### src/rtl/tilemap_scheduler.sv
// rtl/tilemap_scheduler.sv - walks the tilemap row-major and issues one tile-drawer request per cell
module tilemap_scheduler #(
    parameter int MAP_COLS    = 20,
    parameter int MAP_ROWS    = 15,
    parameter int NUM_TILES   = 21,
    parameter int ACK_TIMEOUT = 15
) (
    input  logic        clk,
    input  logic        reset,
    input  logic        start,
    output logic [8:0]  map_addr,
    input  logic [7:0]  map_data,
    output logic [11:0] td_tile_address,
    output logic [7:0]  td_x_pos,
    output logic [7:0]  td_y_pos,
    output logic        td_draw,
    input  logic        td_active,
    output logic        busy,
    output logic        done,
    output logic        bad_tile,
    output logic        timeout_err
);

    localparam int CW = $clog2(ACK_TIMEOUT + 1);

    typedef enum logic [2:0] {
        S_IDLE,
        S_FETCH,
        S_WAIT_MAP,
        S_LATCH,
        S_ISSUE,
        S_WAIT_DONE,
        S_ADVANCE
    } state_t;

    state_t      state_q, state_d;
    logic [4:0]  col_q, col_d;
    logic [3:0]  row_q, row_d;
    logic [CW-1:0] cnt_q, cnt_d;
    logic [8:0]  map_addr_q, map_addr_d;
    logic [11:0] tile_addr_q, tile_addr_d;
    logic [7:0]  x_pos_q, x_pos_d;
    logic [7:0]  y_pos_q, y_pos_d;
    logic        draw_q, draw_d;
    logic        busy_q, busy_d;
    logic        done_q, done_d;
    logic        bad_tile_q, bad_tile_d;
    logic        timeout_q, timeout_d;

    logic        idx_bad;
    logic [11:0] idx_ext;

    always_comb begin
        idx_bad = (map_data >= 8'(NUM_TILES));
        idx_ext = idx_bad ? 12'd0 : {7'd0, map_data[4:0]};

        state_d     = state_q;
        col_d       = col_q;
        row_d       = row_q;
        cnt_d       = cnt_q;
        map_addr_d  = map_addr_q;
        tile_addr_d = tile_addr_q;
        x_pos_d     = x_pos_q;
        y_pos_d     = y_pos_q;
        draw_d      = draw_q;
        busy_d      = busy_q;
        done_d      = 1'b0;
        bad_tile_d  = bad_tile_q;
        timeout_d   = timeout_q;

        case (state_q)
            S_IDLE: begin
                // A start coinciding with the done pulse belongs to the finished frame.
                if (start && !done_q) begin
                    bad_tile_d = 1'b0;
                    timeout_d  = 1'b0;
                    row_d      = 4'd0;
                    col_d      = 5'd0;
                    map_addr_d = 9'd0;
                    busy_d     = 1'b1;
                    state_d    = S_FETCH;
                end
            end
            S_FETCH:    state_d = S_WAIT_MAP;
            S_WAIT_MAP: state_d = S_LATCH;
            S_LATCH: begin
                if (idx_bad) begin
                    bad_tile_d = 1'b1;
                end
                tile_addr_d = (idx_ext << 7) + (idx_ext << 6);
                x_pos_d     = {col_q, 3'b000};
                y_pos_d     = {1'b0, row_q, 3'b000};
                cnt_d       = '0;
                draw_d      = 1'b1;
                state_d     = S_ISSUE;
            end
            S_ISSUE: begin
                // Drop draw immediately on ack so the idle drawer cannot retrigger.
                if (td_active) begin
                    draw_d  = 1'b0;
                    state_d = S_WAIT_DONE;
                end else if (cnt_q == CW'(ACK_TIMEOUT - 1)) begin
                    timeout_d = 1'b1;
                    draw_d    = 1'b0;
                    state_d   = S_ADVANCE;
                end else begin
                    cnt_d = cnt_q + 1'b1;
                end
            end
            S_WAIT_DONE: begin
                if (!td_active) begin
                    state_d = S_ADVANCE;
                end
            end
            S_ADVANCE: begin
                if (col_q == 5'(MAP_COLS - 1)) begin
                    col_d = 5'd0;
                    row_d = row_q + 1'b1;
                end else begin
                    col_d = col_q + 1'b1;
                end
                map_addr_d = map_addr_q + 9'd1;
                if (row_q == 4'(MAP_ROWS - 1) && col_q == 5'(MAP_COLS - 1)) begin
                    done_d  = 1'b1;
                    busy_d  = 1'b0;
                    state_d = S_IDLE;
                end else begin
                    state_d = S_FETCH;
                end
            end
            default: state_d = S_IDLE;
        endcase
    end

    always_ff @(posedge clk) begin
        if (reset) begin
            state_q     <= S_IDLE;
            col_q       <= 5'd0;
            row_q       <= 4'd0;
            cnt_q       <= '0;
            map_addr_q  <= 9'd0;
            tile_addr_q <= 12'd0;
            x_pos_q     <= 8'd0;
            y_pos_q     <= 8'd0;
            draw_q      <= 1'b0;
            busy_q      <= 1'b0;
            done_q      <= 1'b0;
            bad_tile_q  <= 1'b0;
            timeout_q   <= 1'b0;
        end else begin
            state_q     <= state_d;
            col_q       <= col_d;
            row_q       <= row_d;
            cnt_q       <= cnt_d;
            map_addr_q  <= map_addr_d;
            tile_addr_q <= tile_addr_d;
            x_pos_q     <= x_pos_d;
            y_pos_q     <= y_pos_d;
            draw_q      <= draw_d;
            busy_q      <= busy_d;
            done_q      <= done_d;
            bad_tile_q  <= bad_tile_d;
            timeout_q   <= timeout_d;
        end
    end

    assign map_addr        = map_addr_q;
    assign td_tile_address = tile_addr_q;
    assign td_x_pos        = x_pos_q;
    assign td_y_pos        = y_pos_q;
    assign td_draw         = draw_q;
    assign busy            = busy_q;
    assign done            = done_q;
    assign bad_tile        = bad_tile_q;
    assign timeout_err     = timeout_q;

endmodule

### config.mk
export PLATFORM = ihp-sg13g2
export DESIGN_NAME = tilemap_scheduler
export DESIGN_NICKNAME = d
export VERILOG_FILES = /design/src/rtl/tilemap_scheduler.sv
export SDC_FILE = /design/constraint.sdc
export NUM_CORES = 1
export LEC_CHECK = 0
export BUFFER_PORTS_ARGS = -buffer_cell sg13g2_buf_2
export CELL_PAD_IN_SITES_DETAIL_PLACEMENT = 0
export CELL_PAD_IN_SITES_GLOBAL_PLACEMENT = 1
export CORE_MARGIN = 24
export CORE_UTILIZATION = 43
export CTS_CLUSTER_SIZE = 5
export DETAILED_ROUTE_END_ITERATION = 7
export GPL_TIMING_DRIVEN = 0
export HOLD_SLACK_MARGIN = 0.1
export PLACE_DENSITY = 0.84
export RECOVER_POWER = 50
export SKIP_LAST_GASP = 1
export SYNTH_ARGS = -nofsm -noshare
export SYNTH_HDL_FRONTEND = slang
export SYNTH_SLANG_ARGS = --single-unit
export TNS_END_PERCENT = 1
### constraint.sdc
create_clock -name clk -period 1.38 [get_ports clk]
set_input_delay 0.138 -clock clk [delete_from_list [all_inputs] [get_ports clk]]
set_output_delay 0.138 -clock clk [all_outputs]
set_load 0.005 [all_outputs]
---- Word-level counts from Yosys, hierarchy flattened ----
Index checks and enable logic that the tools add are counted.
operators by class
  magnitude comparators ................... 1
  eq/ne operators ......................... 18
  $add $sub $neg .......................... 5
  mux-type cells .......................... 31
  reduce and logical (&&, ||, !) cells .... 17
  bitwise logic cells ..................... 1
operator list
  operator               number
  $pmux W3 S7            1
  $pmux W9 S2            1
  $mux W4                4
  $ne A2 B2 Y1 const B   8
  $pmux W4 S2            2
  $mux W5                3
  $reduce_and A3 Y1      5
  $add A12 B11 Y12       1
  $mux W3                4
  $mux W1                10
  $pmux W5 S2            1
  $add A9 B1 Y9 const B  1
  $eq A3 B3 Y1 const B   3
  $mux W9                1
  $add A4 B1 Y4 const B  2
  $eq A4 B4 Y1 const B   2
  $ge A8 B5 Y1 const B   1
  $pmux W1 S2            4
  $reduce_bool A2 Y1     4
  $eq A3 B2 Y1 const B   2
  $add A5 B1 Y5 const B  1
  $eq A5 B5 Y1 const B   1
  $reduce_and A2 Y1      2
  $reduce_and A4 Y1      1
  7 further kinds        8
storage, ports and cells
  register bits ........................... 51
  bits of input ports ..................... 12
  output and inout bits ................... 42
  word-level logic and storage cells ...... 86

---- Depth between registers and ports, before layout ----
  depth in word-level cells ............... 4
  gate-level depth with buffers ........... 7
  gate-level depth less buffers ........... 5

---- Worst setup path after synthesis ----
Ideal clock, no wire load.
  path kind ............................... reg2reg
  start point ............................. register state_q[2]
  end point ............................... register row_q[1]
  slack ................................... 0.422 ns
  buffers on the path ..................... 1
  stages on the path, launching flop included .. 7
  period minus slack after synthesis ...... 0.958 ns
  required time ........................... 1.254 ns
  arrival time ............................ 0.832 ns
  setup time .............................. 0.126 ns
  cell sequence ........................... dfrbpq_1 -> or2_1 -> o21ai_1 -> nand2_2 -> buf_4 -> o21ai_1 -> a21oi_1
on the way
  longest elaborated chain between the ends .. 3
  elaborated cells between the ends (all ways) .. 7
  classes of those cells .................. eq/ne (3); mux (1); reduce/logical (3)
RTL lines
  what                                                                        line  text
  start: declaration                                                          36    state_t state_q, state_d;
  start signal: assignment                                                    151   state_q <= state_d;
  $eq A3 B3 Y1 / $logic_not A3 Y1 (equally long branches)                     71    case (state_q)
  $ne A2 B2 Y1 (no source line) / $reduce_bool A2 Y1 (equally long branches)  n/a
  $reduce_and A3 Y1 (no source line)                                          n/a
  end signal: assignment                                                      153   row_q <= row_d;
  end: declaration                                                            38    logic [3:0] row_q, row_d;
Several ways; a longest one is shown, not always the timed one.
A chain may end at the register's enable or synchronous reset.

---- Worst setup path after layout ----
  start point ............................. register state_q[1]
  end point ............................... register row_q[1]
The elaborated chain is that of the path after synthesis.

==> impl_metrics.toml <==
[timing]
layout_min_cycle_time_ps = 1300
setup_ws_ps = 77.9
fin_crit_sh_pct = 94.4
worst_pin_slew_ps = 255
skew_ps = 7.52
drv_slew = 0
rsz0062_at_grt = "true"
max_freq_ghz = 0.768
hold_viol = 0
relSlewSlack_pct = 89.8
drv_fanout = 0
setup_violations = 0

[drt]
ant_nets = 0
drc = 0
drtIter0Drc = 130
via_per_inst = 5.30
wl_mm = 9.24
vias = 2249
dr.pass1.iters = 4
wl_per_cell_um = 21.8

[logic_synthesis]
ys_seq_elements = 45
synth-compound-area-share_pct = 16.6
synth_area_sq_mm = 0.00451
seq_area_frac_synth_pct = 48.9
synth_comb_area_leader = "simple AND/OR/NAND/NOR gates"
synthFlopType = "dfrbpq_1"
yosys-top-cells-area = "dfrbpq_1 49%, a21oi_1 8.1%, o21ai_1 6.2%"
syn_area_per_cell_sq_um = 15.2
synth_largest_area_cell = "dfrbpq_1"
netlist_instances = 297
yosys_warnings = 1
ys_types = 36
synthMuxAreaShare_pct = 0
synth_xor_area_share_pct = 1.29
yosys-top-cells-count = "45 x dfrbpq_1, 40 x a21oi_1, 34 x nand2_1, 31 x o21ai_1, 22 x buf_1"
yosys.area_share.simple_pct = 26.0
synth_top_area_share_pct = 48.9
synth_most_common_cell = "dfrbpq_1"

[grt]
grt_overflow = 0
grt_max_degree = 9
antenna_found_initial = 0
busiest_layer = "Metal2"
grtUsagemetal4_pct = 0
metal2_usage_pct = 14.4
grt_pass1_wl_mm = 14.4
first_global_vias = 2298
metal3_usage_pct = 9.28
groute.usage.overall_pct = 5.78

[clocking]
clk_pin_slew_ps = 50
cts_hold_buffers = 0
cts_buffers = 9
cts_root_buffer = "buf_4"
cts.sink_count = 45
cts_htree_levels = 3
clock_path_buffers = 2
tritoncts = "built"
clk_latency_ps = 230

[critical_path]
worstPathMaxFanout = 8
path_class = "reg -> reg"
critPathCaptureType = "register"
cp.required_ps = 1490
cp.arrival_ps = 1410
cp-start-kind = "register"

[placement]
gp_congestion = 0.464
dp_hpwl_mm = 7.26
dp_slack_ps = 18.2
portBuffers = 37

[finish]
drive_gt1_share_pct = 7.55
diodes = 0
syn_to_final_growth_pct = 22.1
finalNetCount = 435

[power_and_ir_drop]
leakagePower_nw = 294
p_total_w = 0.00270
ir_worst_vdd_mv = 6.49
power_density_mw_per_mm2 = 492

[floorplan]
rows = 26
initial_core_util_pct = 44.8
pin_count = 54
tap_cells = 0
die_y_um = 150
die_x_um = 150
die-area_sq_mm = 0.0226
fp.coreArea_sq_mm = 0.0100

[status]
outcome = "completed"

[min_path]
hold_class = "in -> reg"

[flow_run]
maxCapViolations = 0
## placed cells by master, fill, tap and decap left out
cell      instances
buf_1            69
dfrbpq_1         45
tiehi            45
a21oi_1          40
nand2_1          34
o21ai_1          31
nor2_1           21
inv_1            18
buf_2            13
tielo            13
buf_4            11
nand2b_1          9
nand3_1           8
nand4_1           7
nand3b_1          6
nor3_1            6
and2_1            6
nor4_1            6
and4_1            5
and3_1            4
or4_1             3
nor2b_1           3
a22oi_1           3
nor3_2            2
a221oi_1          2
xor2_1            2
a21o_1            2
xnor2_1           2
buf_8             1
or2_1             1
nand2_2           1
nor2_2            1
inv_2             1
nand2b_2          1
or3_1             1
a21oi_2           1
## layer usage
metal   part of all wire (%)  wire [um]
Metal2                    54       5040
Metal5                  0.19         18
Metal3                    44       4050
Metal4                   1.5        135
## metrics by stage
| stage | util (%) | hold slack, ps | cell area [sq um] | instances | TNS (ps) |
|---|---|---|---|---|---|
| floorplan | - | 257 | 4910 | 353 | 0 |
| global placement | 52.2 | 274 | 5250 | 390 | 0 |
| detailed placement | 53.3 | 280 | 5360 | 405 | 0 |
| CTS | 54.8 | 126 | 5500 | 417 | 0 |
| global route | 54.7 | 131 | 5500 | 424 | -12.0 |
| finish | 54.7 | 143 | 5500 | 424 | 0 |
## worst max-delay path: stages (launching register included)
cell and delay, ps:
dfrbpq_1 190, buf_8 80, buf_2 110, or2_1 120, o21ai_1 140, nand2_2 120
buf_4 100, buf_2 130, o21ai_1 120, a21oi_1 70
## state kept, by name (all words and copies together) (netlist names)
name             count
bad_tile             1
busy                 1
cnt_q                4
col_q                5
done                 1
map_addr             9
row_q                4
state_q              3
td_draw              1
td_tile_address      6
td_x_pos             5
td_y_pos             4
timeout_err          1
## cell type report
cell class | instances | area (sq um)
fill | 612 | 4550
sequential | 45 | 2200
multi-input combinational | 208 | 1970
timing repair buffer | 59 | 450
tie | 58 | 421
buffer | 26 | 221
clock buffer | 9 | 131
inverter | 16 | 88.9
clock inverter | 3 | 16.3
## kinds of logic (layout without fill, tap and decap cells)
family | Yosys count | count (layout)
AOI/OAI and AO/OA | 79 | 79
DFF | 45 | 45
xor gates and xnor gates | 4 | 4
other | 2 | 58
buffers and inverters | 42 | 113
and+or+nand+nor | 125 | 125
## path summary, 6_finish.rpt
path                            cells after the start             endpoint  slack (ps)                start
worst max register to register                      9             row_q[1]          80           state_q[1]
worst max-delay path                                9             row_q[1]          80           state_q[1]
worst min-delay path                                3  td_tile_address[11]         140          map_data[4]
worst min register to register                      2  td_tile_address[11]         290  td_tile_address[11]
## report_power, final
| part | internal, W | switching [W] |
|---|---|---|
| sequential | 0.00181 | 0.0000127 |
| combinational | 0.000138 | 0.000214 |
| clock | 0.000246 | 0.000288 |
## repair_timing
item	CTS	global route
setup buffers	0	7
gates resized for setup	1	2
endpoints found under the hold margin	0	0
setup endpoints to repair	2	25
pin swaps	0	2
Power figures use the tool's default switching activity.
